`src/rtl/uart_tx_mmio.sv`:
```
// Memory-mapped 8N1 UART transmitter with a small TX FIFO, programmable
// baud divisor, sticky overflow flag and an "all sent" interrupt.
module uart_tx_mmio #(
  parameter int unsigned BAUD_DIV   = 434,
  parameter int unsigned FIFO_DEPTH = 8
) (
  input  logic        clk,
  input  logic        reset,
  input  logic        bus_sel,
  input  logic        bus_we,
  input  logic [3:0]  bus_addr,
  input  logic [31:0] bus_wdata,
  output logic [31:0] bus_rdata,
  output logic        tx,
  output logic        irq_empty
);
  localparam int unsigned AW = (FIFO_DEPTH > 1) ? $clog2(FIFO_DEPTH) : 1;
  localparam int unsigned CW = AW + 1;

  typedef enum logic [1:0] {
    S_IDLE,
    S_START,
    S_DATA,
    S_STOP
  } state_t;

  logic [7:0]    mem_q [FIFO_DEPTH];
  logic [AW-1:0] wr_ptr_q, wr_ptr_d;
  logic [AW-1:0] rd_ptr_q, rd_ptr_d;
  logic [CW-1:0] count_q, count_d;
  logic          ovf_q, ovf_d;
  logic [15:0]   baud_q, baud_d;
  logic [15:0]   div_q, div_d;
  logic [15:0]   cnt_q, cnt_d;
  logic [7:0]    shift_q, shift_d;
  logic [2:0]    bit_q, bit_d;
  logic          tx_q, tx_d;
  logic          irq_q, irq_d;
  logic [31:0]   rdata_q, rdata_d;
  state_t        state_q, state_d;

  logic        fifo_full, fifo_empty;
  logic        wr_txdata, wr_status, wr_baud, rd_any;
  logic        push, pop, bit_end;
  logic [15:0] div_sel;
  logic [31:0] count_ext;
  logic [3:0]  status_cnt;
  logic        unused_bits;

  assign fifo_full  = (count_q == CW'(FIFO_DEPTH));
  assign fifo_empty = (count_q == '0);
  assign wr_txdata  = bus_sel && bus_we && (bus_addr[3:2] == 2'd0);
  assign wr_status  = bus_sel && bus_we && (bus_addr[3:2] == 2'd1);
  assign wr_baud    = bus_sel && bus_we && (bus_addr[3:2] == 2'd2);
  assign rd_any     = bus_sel && !bus_we;
  assign bit_end    = (cnt_q == 16'd0);
  // A divisor below 2 would make the counter reload underflow; clamp it.
  assign div_sel    = (baud_q < 16'd2) ? 16'd2 : baud_q;
  assign count_ext  = 32'(count_q);
  assign status_cnt = (count_ext > 32'd15) ? 4'hF : count_ext[3:0];
  assign unused_bits = ^{bus_addr[1:0], bus_wdata[31:16]};

  // Serialiser: tx_d is the level for the next cycle, so tx is a clean flop.
  always_comb begin
    state_d = state_q;
    cnt_d   = cnt_q;
    div_d   = div_q;
    shift_d = shift_q;
    bit_d   = bit_q;
    tx_d    = tx_q;
    pop     = 1'b0;
    unique case (state_q)
      S_IDLE: begin
        tx_d = 1'b1;
        pop  = !fifo_empty;
      end
      S_START: begin
        if (bit_end) begin
          state_d = S_DATA;
          cnt_d   = div_q - 16'd1;
          tx_d    = shift_q[0];
          bit_d   = 3'd0;
        end else begin
          cnt_d = cnt_q - 16'd1;
        end
      end
      S_DATA: begin
        if (bit_end) begin
          cnt_d = div_q - 16'd1;
          if (bit_q == 3'd7) begin
            state_d = S_STOP;
            tx_d    = 1'b1;
          end else begin
            shift_d = {1'b0, shift_q[7:1]};
            tx_d    = shift_q[1];
            bit_d   = bit_q + 3'd1;
          end
        end else begin
          cnt_d = cnt_q - 16'd1;
        end
      end
      S_STOP: begin
        if (bit_end) begin
          state_d = S_IDLE;
          tx_d    = 1'b1;
          pop     = !fifo_empty;
        end else begin
          cnt_d = cnt_q - 16'd1;
        end
      end
      default: begin
        state_d = S_IDLE;
        tx_d    = 1'b1;
      end
    endcase
    if (pop) begin
      shift_d = mem_q[rd_ptr_q];
      div_d   = div_sel;
      cnt_d   = div_sel - 16'd1;
      state_d = S_START;
      tx_d    = 1'b0;
    end
  end

  // FIFO bookkeeping and register file.
  always_comb begin
    push     = wr_txdata && (!fifo_full || pop);
    wr_ptr_d = push ? wr_ptr_q + AW'(1) : wr_ptr_q;
    rd_ptr_d = pop ? rd_ptr_q + AW'(1) : rd_ptr_q;
    case ({push, pop})
      2'b10:   count_d = count_q + CW'(1);
      2'b01:   count_d = count_q - CW'(1);
      default: count_d = count_q;
    endcase

    ovf_d = ovf_q;
    if (wr_txdata && !push) begin
      ovf_d = 1'b1;
    end else if (wr_status && bus_wdata[3]) begin
      ovf_d = 1'b0;
    end

    baud_d = wr_baud ? bus_wdata[15:0] : baud_q;

    rdata_d = 32'd0;
    if (rd_any) begin
      case (bus_addr[3:2])
        2'd1:    rdata_d = {24'd0, status_cnt, ovf_q, (state_q != S_IDLE), fifo_empty, fifo_full};
        2'd2:    rdata_d = {16'd0, baud_q};
        default: rdata_d = 32'd0;
      endcase
    end

    irq_d = (state_d == S_IDLE) && (count_d == '0);
  end

  always_ff @(posedge clk) begin
    if (push) begin
      mem_q[wr_ptr_q] <= bus_wdata[7:0];
    end
  end

  always_ff @(posedge clk) begin
    if (reset) begin
      state_q  <= S_IDLE;
      wr_ptr_q <= '0;
      rd_ptr_q <= '0;
      count_q  <= '0;
      ovf_q    <= 1'b0;
      baud_q   <= 16'(BAUD_DIV);
      div_q    <= 16'd0;
      cnt_q    <= 16'd0;
      shift_q  <= 8'd0;
      bit_q    <= 3'd0;
      tx_q     <= 1'b1;
      irq_q    <= 1'b1;
      rdata_q  <= 32'd0;
    end else begin
      state_q  <= state_d;
      wr_ptr_q <= wr_ptr_d;
      rd_ptr_q <= rd_ptr_d;
      count_q  <= count_d;
      ovf_q    <= ovf_d;
      baud_q   <= baud_d;
      div_q    <= div_d;
      cnt_q    <= cnt_d;
      shift_q  <= shift_d;
      bit_q    <= bit_d;
      tx_q     <= tx_d;
      irq_q    <= irq_d;
      rdata_q  <= rdata_d;
    end
  end

  assign tx        = tx_q;
  assign irq_empty = irq_q;
  assign bus_rdata = rdata_q;

endmodule

```
`config.mk`:
```
export PLATFORM = asap7
export DESIGN_NAME = uart_tx_mmio
export DESIGN_NICKNAME = d
export VERILOG_FILES = /design/src/rtl/uart_tx_mmio.sv
export SDC_FILE = /design/constraint.sdc
export NUM_CORES = 1
export LEC_CHECK = 0
export ABC_CLOCK_PERIOD_IN_PS = 900
export BUFFER_PORTS_ARGS = -buffer_cell BUFx2_ASAP7_75t_R
export CAP_MARGIN = 0
export CORE_ASPECT_RATIO = 1.1
export CORE_MARGIN = 1
export CORE_UTILIZATION = 60
export CORNER = TC
export CTS_BUF_LIST = BUFx8_ASAP7_75t_R
export DETAILED_ROUTE_END_ITERATION = 10
export GPL_ROUTABILITY_DRIVEN = 1
export PLACE_DENSITY = 0.91
export SLEW_MARGIN = 40
export SYNTH_ARGS = -nofsm -noshare
export SYNTH_HDL_FRONTEND = slang
export SYNTH_SLANG_ARGS = --single-unit
```
`constraint.sdc`:
```
# times in ps, capacitances in fF
create_clock -name clk -period 900 [get_ports clk]
set_clock_uncertainty 20 [all_clocks]
set_input_delay 135 -clock clk [delete_from_list [all_inputs] [get_ports clk]]
set_output_delay 135 -clock clk [all_outputs]
set_load 1 [all_outputs]
```
==> results of run 1 <==
Yosys cell counts, types with 2 or more instances:
| library cell | n | area, µm² |
|---|---|---|
| INVx1 | 112 | 4.90 |
| AND5x1 | 9 | 1.05 |
| XNOR2x2 | 24 | 3.85 |
| OA22x2 | 8 | 1.17 |
| AO221x1 | 18 | 2.62 |
| OR4x1 | 35 | 3.57 |
| XOR2x2 | 18 | 2.89 |
| OAI21x1 | 6 | 0.700 |
| AND4x1 | 62 | 6.33 |
| OR5x1 | 2 | 0.233 |
| DFFHQNx1 | 157 | 45.8 |
| NOR3x1 | 2 | 0.321 |
| BUFx6f | 5 | 0.729 |
| NOR2x1 | 28 | 2.45 |
| NAND3x1 | 2 | 0.321 |
| OA21x2 | 44 | 4.49 |
| OR2x2 | 10 | 0.875 |
| OA211x2 | 75 | 8.75 |
| AND3x1 | 31 | 2.71 |
| AND2x2 | 18 | 1.57 |
| BUFx2 | 76 | 5.54 |
| NAND2x1 | 83 | 7.26 |
| BUFx3 | 4 | 0.350 |
| OR3x1 | 38 | 3.32 |
| AOI211x1 | 14 | 2.45 |
| AOI21x1 | 40 | 4.67 |
| AO21x1 | 36 | 3.15 |
final timing paths:
check           endpoint  slack [ps]  cells past startpoint
max           count_q[2]         411                     10
max reg2reg   count_q[2]         411                     10
min reg2reg  mem_q[3][0]          33                      1
min          mem_q[3][0]          33                      1
power by group through the flow:
stage          registers (W)  logic, W  clock network, W
6_report            0.000291  0.000333          0.000156
5_1_grt             0.000293  0.000346          0.000162
4_1_cts             0.000291  0.000331          0.000155
3_5_place_dp        0.000298  0.000329                 0
3_3_place_gp        0.000303  0.000313                 0
2_1_floorplan       0.000291  0.000309                 0
state kept, by name (all words and copies together), names as in the netlist, named ones only:
register / cells
div_q: 16
bus_rdata: 16
bit_q: 3
tx: 1
mem_q: 64
irq_empty: 1
baud_q: 16
shift_q: 8
ovf_q: 1
cnt_q: 16
wr_ptr_q: 3
count_q: 4
rd_ptr_q: 3
state_q: 2
through the flow:
stage	hold slack [ps]	setup WS [ps]	std cells	total power, W	utilization [%]
floorplan	30.9	468	982	0.000600	-
global placement	32.5	425	1052	0.000615	61.3
detailed placement	33.2	415	1057	0.000627	61.7
CTS	33.2	418	1089	0.000777	63.9
global route	34.3	399	1089	0.000801	63.9
finish	32.9	411	1089	0.000780	63.9
area by class of cell:
cell class	count	area, µm²
clock inverters	14	1.34
repair buffers	50	4.16
clock buffers	18	3.15
inverters	112	4.90
well taps	110	3.21
fillers	979	73.3
flip-flops and latches	157	45.8
tie cells	16	0.700
multi-input cells	612	66.4
worst register-to-register path, stage delays in order, from the launching register on:
cell and delay (ps):
DFFHQNx1 77, AND4x2 70, AND3x1 40, AO21x2 58, AND3x1 60, INVx1 21, FAx1 31, AND3x1 33
OA21x2 26, OA21x2 24, OA21x2 21
logic make-up after synthesis:
logic type | count (synthesis) | share of synthesized area (%)
AND/OR/NAND/NOR | 322 | 24.6
AO/OA/AOI/OAI | 247 | 23.4
flip-flops | 157 | 37.0
XOR/XNOR | 42 | 5.44
adder cells (fa/ha/maj) | 1 | 0.165
buffers and inverters | 197 | 9.31
other | 1 | 0.0354
routing by layer:
metal  vias to the layer above  track usage [%]  share of wire [%]
M7                           -                0                  0
M6                           2                0                  0
M5                           4             3.73                4.0
M4                         101             2.27                 10
M3                         607             24.4                 53
M2                        4634             23.3                 33
M1                        3387                -                  -
==> flow_summary_export.csv, run 1 <==
group,metric,value,unit
floorplan,core-area,203,µm²
yosys,async_flop_share,0,%
timing,slew_violations,0,
cells_and_area,final_area,130,µm²
drt,drtPass1Iterations,4,
floorplan,die_h,17.1,µm
power_and_ir_drop,power_leakage,114,nW
worst_setup_path,start_kind,"flop",
yosys,synth.avg_cell_area,0.128,µm²
drt,wl_m2,790,µm
global_routing,grt_pass1_vias,7909,
drt,m4_length,252,µm
worst_setup_path,rr_startpoint,"cnt_q[0]",
cells_and_area,final_common_cell,"DFFHQNx1",
cells_and_area,antenna_cells,0,
cells_and_area,nets,1007,
worst_setup_path,cpPeakStageDelay,77,ps
drt,first_iter_violations,276,
cts,postCtsSetupRepairBufs,0,
cts,cts_resized,0,
drt,wl_per_cell,2.23,µm
worst_setup_path,crit_slowest_cell,"DFFHQNx1",
placement,gp_congestion,0.580,
cts,cts_tree,"done",
cts,clock_sinks,157,
floorplan,start_util,61.0,%
yosys,synth-main-ff-cell,"DFFHQNx1",
cts,clk_latency,64,ps
timing,hold_viol_final,0,
yosys,synth_seq_cells,157,
drt,postRouteAntennaNets,0,
power_and_ir_drop,p_sw,0.000278,W
timing,setup_violations,0,
run,max-cap-violations,0,
floorplan,die_w,15.7,µm
worst_setup_path,endpoint_kind,"flop",
drt,via_per_inst,8.02,
worst_hold_path,hp-class,"flop to flop",
cts,cts_made_buffers,17,
timing,fin_setup_tns,0,ps
power_and_ir_drop,clock_power_share,20.0,%
global_routing,grt_pass1_wl,3800,µm
worst_setup_path,cp_max_fo,23,
cells_and_area,area_growth,4.77,%
yosys,syn-cell-area,124,µm²
worst_setup_path,worstPathCellList,"AND4x2, AND3x1, AO21x2, AND3x1, INVx1, FAx1, AND3x1, OA21x2, OA21x2, OA21x2",
floorplan,fp-row-count,55,
drt,dr_total_vias,8735,
worst_setup_path,path_class,"flop to flop",
power_and_ir_drop,seqPwrFrac,37.3,%
timing,slew_headroom,44.8,%
timing,fin_crit_sh,54.4,%
worst_setup_path,startpoint,"cnt_q[0]",
floorplan,top_level_ports,74,
worst_setup_path,cpLargestDelayFamily,"simple AND/OR/NAND/NOR gates",
power_and_ir_drop,swShare,35.7,%
cts,root_buffer,"BUFx8",
global_routing,grt_util_all_layers,11.1,%
global_routing,grt_max_degree,48,
yosys,seq_area_frac_synth,37.0,%
placement,dp_hpwl,1720,µm
placement,dpl_cell_area,125,µm²
yosys,synthDistinctLibCells,37,
yosys,syn_inst,967,
worst_setup_path,crit_buf_inv,1,
drt,drt_wl_total,2430,µm
worst_setup_path,critPathRequiredTime,933,ps
placement,io_buffers,39,
power_and_ir_drop,p_int,0.000502,W
timing,min_period,489,ps
drt,remaining_drc_errors,0,
worst_setup_path,crit_arrival,522,ps
outcome,status,"complete, no violations",
power_and_ir_drop,ir_drop,1.91,mV
cts,holdBufCountCts,0,
power_and_ir_drop,comb_power_share,42.7,%
timing,worst_pin_slew,177,ps
yosys,ys_warn_count,1,
floorplan,die-area,268,µm²
cells_and_area,drive_gt1_share,29.2,%
cts,htreeDepth,4,
cells_and_area,layout_common_cells,"DFFHQNx1, INVx1, NAND2x1",
global_routing,overflow,0,
cts,cts_buffer_depth,2,
worst_hold_path,hold_start,"mem_q[3][0]",
timing,grt_setup_unrepaired,"false",
timing,max_freq,2040,MHz
power_and_ir_drop,p_per_area,6020,mW/mm²
drt,dr_wl_m3,1290,µm
cts,clk_pin_slew_worst_paths,18,ps
(Power assumes the default switching activity.)
==> inputs of run 2 (changes only) <==
--- a/config.mk
+++ b/config.mk
@@ -5,7 +5,8 @@
 export SDC_FILE = /design/constraint.sdc
 export NUM_CORES = 1
 export LEC_CHECK = 0
-export ABC_CLOCK_PERIOD_IN_PS = 900
+export ABC_AREA = 1
+export ABC_CLOCK_PERIOD_IN_PS = 460
 export BUFFER_PORTS_ARGS = -buffer_cell BUFx2_ASAP7_75t_R
 export CAP_MARGIN = 0
 export CORE_ASPECT_RATIO = 1.1
==> constraint.sdc (replaced) <==
# times in ps, capacitances in fF
create_clock -name clk -period 460 [get_ports clk]
set_clock_uncertainty 20 [all_clocks]
set_input_delay 69 -clock clk [delete_from_list [all_inputs] [get_ports clk]]
set_output_delay 69 -clock clk [all_outputs]
set_load 1 [all_outputs]
==> run 2 against run 1 <==
Net effect: maximum frequency grew 10%; critical path depth grew 3; global-route usage grew 0.20 points; sequential power grew 97%; register-to-register slack lost 400 ps; final cell count grew 9.6%; routed wire length grew 2.6%; sequential share of layout area shrank 1.4 points; die area grew 2.1%; critical endpoint unchanged.
==> flow_summary_export.csv, run 2 <==
group,metric,value,unit
worst_setup_path,path_class,"flop to flop",
worst_setup_path,cpPeakStageDelay,79,ps
power_and_ir_drop,comb_power_share,46.4,%
drt,wl_per_cell,2.09,µm
yosys,ys_warn_count,1,
yosys,synth_top_area_share,36.2,%
placement,dp_hpwl,1770,µm
yosys,async_flop_share,0,%
yosys,seq_area_frac_synth,36.2,%
power_and_ir_drop,p_sw,0.000670,W
yosys,synthAdderAreaFrac,0.161,%
timing,worst_slack,15.5,ps
timing,slew_violations,0,
worst_setup_path,crit_arrival,482,ps
yosys,synth-main-ff-cell,"DFFHQNx1",
power_and_ir_drop,p_per_area,12400,mW/mm²
drt,remaining_drc_errors,0,
worst_setup_path,crit_buf_inv,3,
worst_hold_path,whs_endpoint,"baud_q[9]",
drt,drt_wl_total,2490,µm
drt,postRouteAntennaNets,0,
yosys,synth.avg_cell_area,0.121,µm²
global_routing,overflow,0,
yosys,yosys.area_share.simple,25.3,%
yosys,synthDistinctLibCells,39,
timing,setup_violations,0,
drt,drtPass1Iterations,4,
timing,hold_viol_final,0,
outcome,status,"complete, no violations",
timing,max_freq,2250,MHz
worst_setup_path,rr_startpoint,"state_q[0]",
yosys,synth-compound-area-share,27.5,%
yosys,synth_seq_cells,157,
cts,clock_sinks,157,
global_routing,grt_max_degree,39,
cells_and_area,nets,1111,
worst_setup_path,r2r_cells,13,
timing,min_period,445,ps
run,max-cap-violations,0,
floorplan,top_level_ports,74,
worst_hold_path,hp-class,"input pin to flop",
drt,via_per_inst,7.59,
worst_setup_path,start_kind,"flop",
worst_hold_path,whs_path_depth,2,
placement,io_buffers,39,
timing,grt_setup_unrepaired,"false",
cts,clk_pin_slew_worst_paths,19,ps
cts,cts_resized,0,
global_routing,grt_pass1_wl,3970,µm
timing,fin_setup_tns,0,ps
cts,htreeDepth,4,
cells_and_area,fillCellCount,988,
worst_setup_path,crit_slowest_cell,"DFFHQNx1",
timing,slew_headroom,58.9,%
yosys,synth_comb_area_leader,"compound AO/OA/AOI/OAI gates",
yosys,syn-cell-area,127,µm²
cells_and_area,top_register,"mem_q",
power_and_ir_drop,power.total,0.00167,W
cells_and_area,antenna_cells,0,
cts,cts_buffer_depth,2,
yosys,synth_top_area_cell,"DFFHQNx1",
floorplan,die_w,15.9,µm
worst_hold_path,hold_start,"bus_wdata[9]",
yosys,ys_top_cells_by_area,"DFFHQNx1, AO21x1, NAND2x1",
cells_and_area,layout_common_cells,"DFFHQNx1, AO21x1, NAND2x1",
yosys,yosysMostFrequentCell,"DFFHQNx1",
cts,cts_made_buffers,17,
worst_setup_path,regToRegSetupSlack,15,ps
cts,clk_latency,67,ps
floorplan,fp-row-count,56,
power_and_ir_drop,p_int,0.00100,W
worst_setup_path,critPathRequiredTime,497,ps
cells_and_area,drive_gt1_share,25.1,%
power_and_ir_drop,power_leakage,120,nW
floorplan,core-area,209,µm²
timing,worst_pin_slew,132,ps
power_and_ir_drop,swShare,40.1,%
power_and_ir_drop,clock_power_share,19.3,%
global_routing,grt_pass1_vias,8325,
cts,root_buffer,"BUFx8",
floorplan,die_h,17.2,µm
placement,gp_congestion,0.561,
cells_and_area,final_common_cell,"DFFHQNx1",
global_routing,grt_util_all_layers,11.3,%
cells_and_area,fin_util,64.6,%
timing,fin_crit_sh,96.6,%
cells_and_area,area_growth,6.69,%
placement,dp_slack,27.9,ps
yosys,syn_inst,1047,
floorplan,die-area,273,µm²
power_and_ir_drop,seqPwrFrac,34.3,%
yosys,synth_common_cells,"DFFHQNx1, AO21x1, NAND2x1",
worst_setup_path,r2r-end,"count_q[2]",
drt,first_iter_violations,223,
cells_and_area,largest_reg_flops,64,
cts,holdBufCountCts,0,
worst_setup_path,cp_max_fo,7,
power_and_ir_drop,ir_drop,6.96,mV
drt,dr_total_vias,9068,
worst_setup_path,endpoint_kind,"flop",
cts,cts_tree,"done",
cts,postCtsSetupRepairBufs,0,
worst_setup_path,worstPathCellList,"INVx3, NAND2x1, AND2x4, INVx3, AOI21x1, NAND2x1, NOR2x1, INVx2, FAx1, XOR2x2, XNOR2x2, OAI21x1, AOI21x1",
yosys,synth_xor_area_share,2.53,%
floorplan,start_util,60.6,%
worst_setup_path,cpLargestDelayFamily,"simple AND/OR/NAND/NOR gates",
## run 2: layout make-up
type / instances / area (µm²) / area share, %
inverter: 119 / 5.39 / 3.99
tap: 112 / 3.27 / 2.42
multi-input combinational: 704 / 70.3 / 52.0
clock buffer: 17 / 2.97 / 2.20
timing repair buffer: 55 / 4.30 / 3.18
sequential: 157 / 45.8 / 33.9
tie: 16 / 0.700 / 0.518
clock inverter: 14 / 2.41 / 1.78
## run 2: worst max path at each step
stage	depth (start not counted)	end	start	slack [ps]
finish	13	count_q[2]	state_q[0]	15
CTS	12	count_q[2]	cnt_q[0]	22
detailed placement	10	wr_ptr_q[2]	cnt_q[0]	28
global placement	10	wr_ptr_q[2]	cnt_q[0]	34
global route	11	wr_ptr_q[2]	state_q[0]	7
floorplan	14	count_q[2]	state_q[0]	60
## run 2: per-stage QoR
step | hold WS (ps) | cells | area [µm²]
2_1_floorplan | 35.4 | 1062 | 127
3_3_place_gp | 36.7 | 1163 | 130
3_5_place_dp | 36.9 | 1163 | 130
4_1_cts | 4.91 | 1194 | 135
5_1_grt | 2.15 | 1194 | 135
6_report | 6.18 | 1194 | 135
## run 2: worst register-to-register path: cells and delay by family, from the launching register on
family | cells | stage delay (ps)
simple gates | 4 | 137
buf+inv | 3 | 58
compound gates | 3 | 45
flops | 1 | 79
xor+xnor | 2 | 77
fa+ha+maj | 1 | 22
## run 2: cells by family (layout without fill, tap and decap cells)
group | after synthesis | in the layout
xor+xnor | 20 | 20
other cells | 1 | 16
simple gates | 340 | 340
fa+ha+maj | 1 | 1
compound gates | 343 | 343
flops | 157 | 157
buf+inv | 185 | 205
## run 2: per-layer routing
layer / wire length, µm / track usage, %
M7: 0 / 0
M2: 796 / 23.1
M6: 0 / 0
M4: 228 / 2.28
M3: 1390 / 25.8
M5: 74 / 3.21
## run 2: power groups by stage
stage                     Combinational (W)  Sequential [W]  Clock (W)
after floorplan                    0.000700        0.000584          0
after global placement             0.000757        0.000587          0
after detailed placement           0.000768        0.000589          0
after CTS                          0.000774        0.000574   0.000323
after global routing               0.000810        0.000577   0.000335
final                              0.000777        0.000573   0.000323
==> inputs of run 3 (changes only) <==
--- a/config.mk
+++ b/config.mk
@@ -6,11 +6,11 @@
 export NUM_CORES = 1
 export LEC_CHECK = 0
 export ABC_AREA = 1
-export ABC_CLOCK_PERIOD_IN_PS = 460
+export ABC_CLOCK_PERIOD_IN_PS = 455
 export BUFFER_PORTS_ARGS = -buffer_cell BUFx2_ASAP7_75t_R
 export CAP_MARGIN = 0
 export CORE_ASPECT_RATIO = 1.1
-export CORE_MARGIN = 1
+export CORE_MARGIN = 0.75
 export CORE_UTILIZATION = 60
 export CORNER = TC
 export CTS_BUF_LIST = BUFx8_ASAP7_75t_R
==> constraint.sdc (replaced) <==
# times in ps, capacitances in fF
create_clock -name clk -period 455 [get_ports clk]
set_clock_uncertainty 20 [all_clocks]
set_input_delay 68.25 -clock clk [delete_from_list [all_inputs] [get_ports clk]]
set_output_delay 68.25 -clock clk [all_outputs]
set_load 1 [all_outputs]
==> run 3 against run 2 <==
Net effect: cell area up 0.12%; non-clock buffer count up 4; maximum frequency up 4.4%; final cell count is 0.34% higher; routed wire length decreased by 3.8%; clock power barely moved; flip-flop and latch count is the same; largest cell class unchanged; highest routed layer unchanged; critical path type unchanged; global-route usage increased by 0.40 points; sequential power increased by 1%; via count decreased by 2.0%.
==> flow_summary_export.csv, run 3 (synthesis results as in run 2) <==
group,metric,value,unit
timing,setup_violations,0,
worst_setup_path,start_kind,"flop",
cts,root_buffer,"BUFx8",
timing,min_period,426,ps
global_routing,grt_max_degree,37,
worst_setup_path,endpoint_kind,"flop",
drt,dr_total_vias,8884,
floorplan,die_h,16.7,µm
cts,clk_pin_slew_worst_paths,19,ps
cts,htreeDepth,4,
cells_and_area,largest_reg_flops,64,
cts,cts_buffer_depth,2,
cts,clock_sinks,157,
cells_and_area,fillCellCount,956,
placement,io_buffers,39,
cells_and_area,nets,1115,
cells_and_area,final-instance-count-excl-fill,1198,
timing,fin_setup_tns,0,ps
drt,drtPass1Iterations,4,
floorplan,core-area,209,µm²
power_and_ir_drop,ir_drop,5.73,mV
cells_and_area,final_common_cell,"DFFHQNx1",
timing,hold_viol_final,0,
cts,cts_tree,"done",
floorplan,top_level_ports,74,
drt,postRouteAntennaNets,0,
global_routing,grt_pass1_wl,3890,µm
cts,clk_latency,66,ps
timing,hold_slack,7.09,ps
drt,m4_length,205,µm
timing,max_freq,2350,MHz
run,max-cap-violations,0,
worst_setup_path,worstPathCellList,"INVx3, NAND2x1, AND2x4, INVx3, AOI21x1, NAND2x1, BUFx6f, INVx4, BUFx3, AOI21x1, NAND2x1, OAI21x1, AOI21x1",
worst_setup_path,path_class,"flop to flop",
worst_setup_path,critPathRequiredTime,483,ps
worst_setup_path,crit_buf_inv,5,
floorplan,die_w,15.4,µm
timing,worst_pin_slew,133,ps
timing,slew_headroom,58.5,%
cts,holdBufCountCts,0,
placement,dp_hpwl,1740,µm
cts,postCtsSetupRepairBufs,0,
cts,cts_made_buffers,17,
worst_setup_path,crit_slowest_cell,"DFFHQNx1",
drt,via_per_inst,7.42,
timing,fin_crit_sh,93.6,%
timing,slew_violations,0,
floorplan,fp-row-count,56,
cells_and_area,antenna_cells,0,
global_routing,grt_pass1_vias,8331,
cells_and_area,drive_gt1_share,25.4,%
worst_setup_path,cp_max_fo,27,
worst_setup_path,cpPeakStageDelay,82,ps
floorplan,start_util,60.6,%
timing,grt_setup_unrepaired,"false",
worst_hold_path,hp-class,"input pin to flop",
drt,dr_wl_m3,1310,µm
cells_and_area,top_register,"mem_q",
floorplan,die-area,257,µm²
placement,gp_congestion,0.539,
worst_setup_path,crit_arrival,454,ps
drt,wl_per_cell,2.00,µm
power_and_ir_drop,power_leakage,121,nW
drt,remaining_drc_errors,0,
worst_setup_path,cpLargestDelayFamily,"buffers and inverters",
drt,drt_wl_total,2400,µm
cells_and_area,layout_common_cells,"DFFHQNx1, AO21x1, NAND2x1",
drt,wl_m2,815,µm
global_routing,grt_util_all_layers,11.7,%
placement,placed_cells,1167,
power_and_ir_drop,p_per_area,12500,mW/mm²
cells_and_area,area_growth,6.82,%
outcome,status,"complete, no violations",
global_routing,overflow,0,
cts,cts_resized,0,
drt,first_iter_violations,247,
## run 3: changes by cell type in the layout (fill, tap and decap cells not counted)
cell          previous run  this run
BUFx3                   15        18
BUFx6f                   1         2
BUFx8                   17        18
CKINVDCx5p33             2         0
CKINVDCx6p67             2         3
INVx2                    5         4
INVx3                    4         6
INVx5                    0         3
INVx6                    4         2
INVx8                    2         0
## run 3: path summary, 6_finish.rpt
| kind | cells past startpoint | from | slack [ps] | endpoint |
|---|---|---|---|---|
| worst max-delay path | 13 | state_q[0] | 29 | cnt_q[12] |
| worst min-delay path | 2 | bus_wdata[14] | 7 | baud_q[14] |
| worst max register to register | 13 | state_q[0] | 29 | cnt_q[12] |
| worst min register to register | 1 | baud_q[7] | 35 | div_q[7] |
## run 3: power by group
group          leakage [nW]  internal, W  switching (W)
Clock                  5.95     0.000152       0.000171
Sequential             34.5     0.000526      0.0000536
Combinational          80.3     0.000345       0.000445
## run 3: final cells by class
type	count	area, µm²	share of cell area (%)
well taps	112	3.27	2.41
clock inverters	13	1.98	1.47
repair buffers	59	4.71	3.48
multi-input cells	704	70.3	52.0
tie cells	16	0.700	0.517
clock buffers	18	3.15	2.33
flip-flops and latches	157	45.8	33.9
inverters	119	5.39	3.99
## run 3: metal layers
layer,global-route usage [%],vias to the layer above,part of all wire [%]
M1,-,3516,-
M5,3.23,0,2.9
M6,0,0,0
M3,26.1,491,54
M2,25.1,4807,34
M7,0,-,0
M4,2.08,70,8.6
## run 3: worst register-to-register path, stage by stage, from the launching register on
cell,delay (ps)
DFFHQNx1,82
INVx3,24
NAND2x1,21
AND2x4,24
INVx3,10
AOI21x1,22
NAND2x1,30
BUFx6f,37
INVx4,16
BUFx3,49
AOI21x1,24
NAND2x1,19
OAI21x1,16
AOI21x1,16
## run 3: through the flow
| step | instance area, µm² | total power [W] | setup WS [ps] | utilization, % |
|---|---|---|---|---|
| final | 135 | 0.00169 | 29.3 | 64.7 |
| after CTS | 135 | 0.00169 | 35.4 | 64.7 |
| after detailed placement | 130 | 0.00138 | 36.7 | 62.2 |
| after floorplan | 127 | 0.00130 | 54.9 | - |
| after global placement | 130 | 0.00136 | 40.8 | 62.2 |
| after global routing | 135 | 0.00174 | 16.7 | 64.7 |
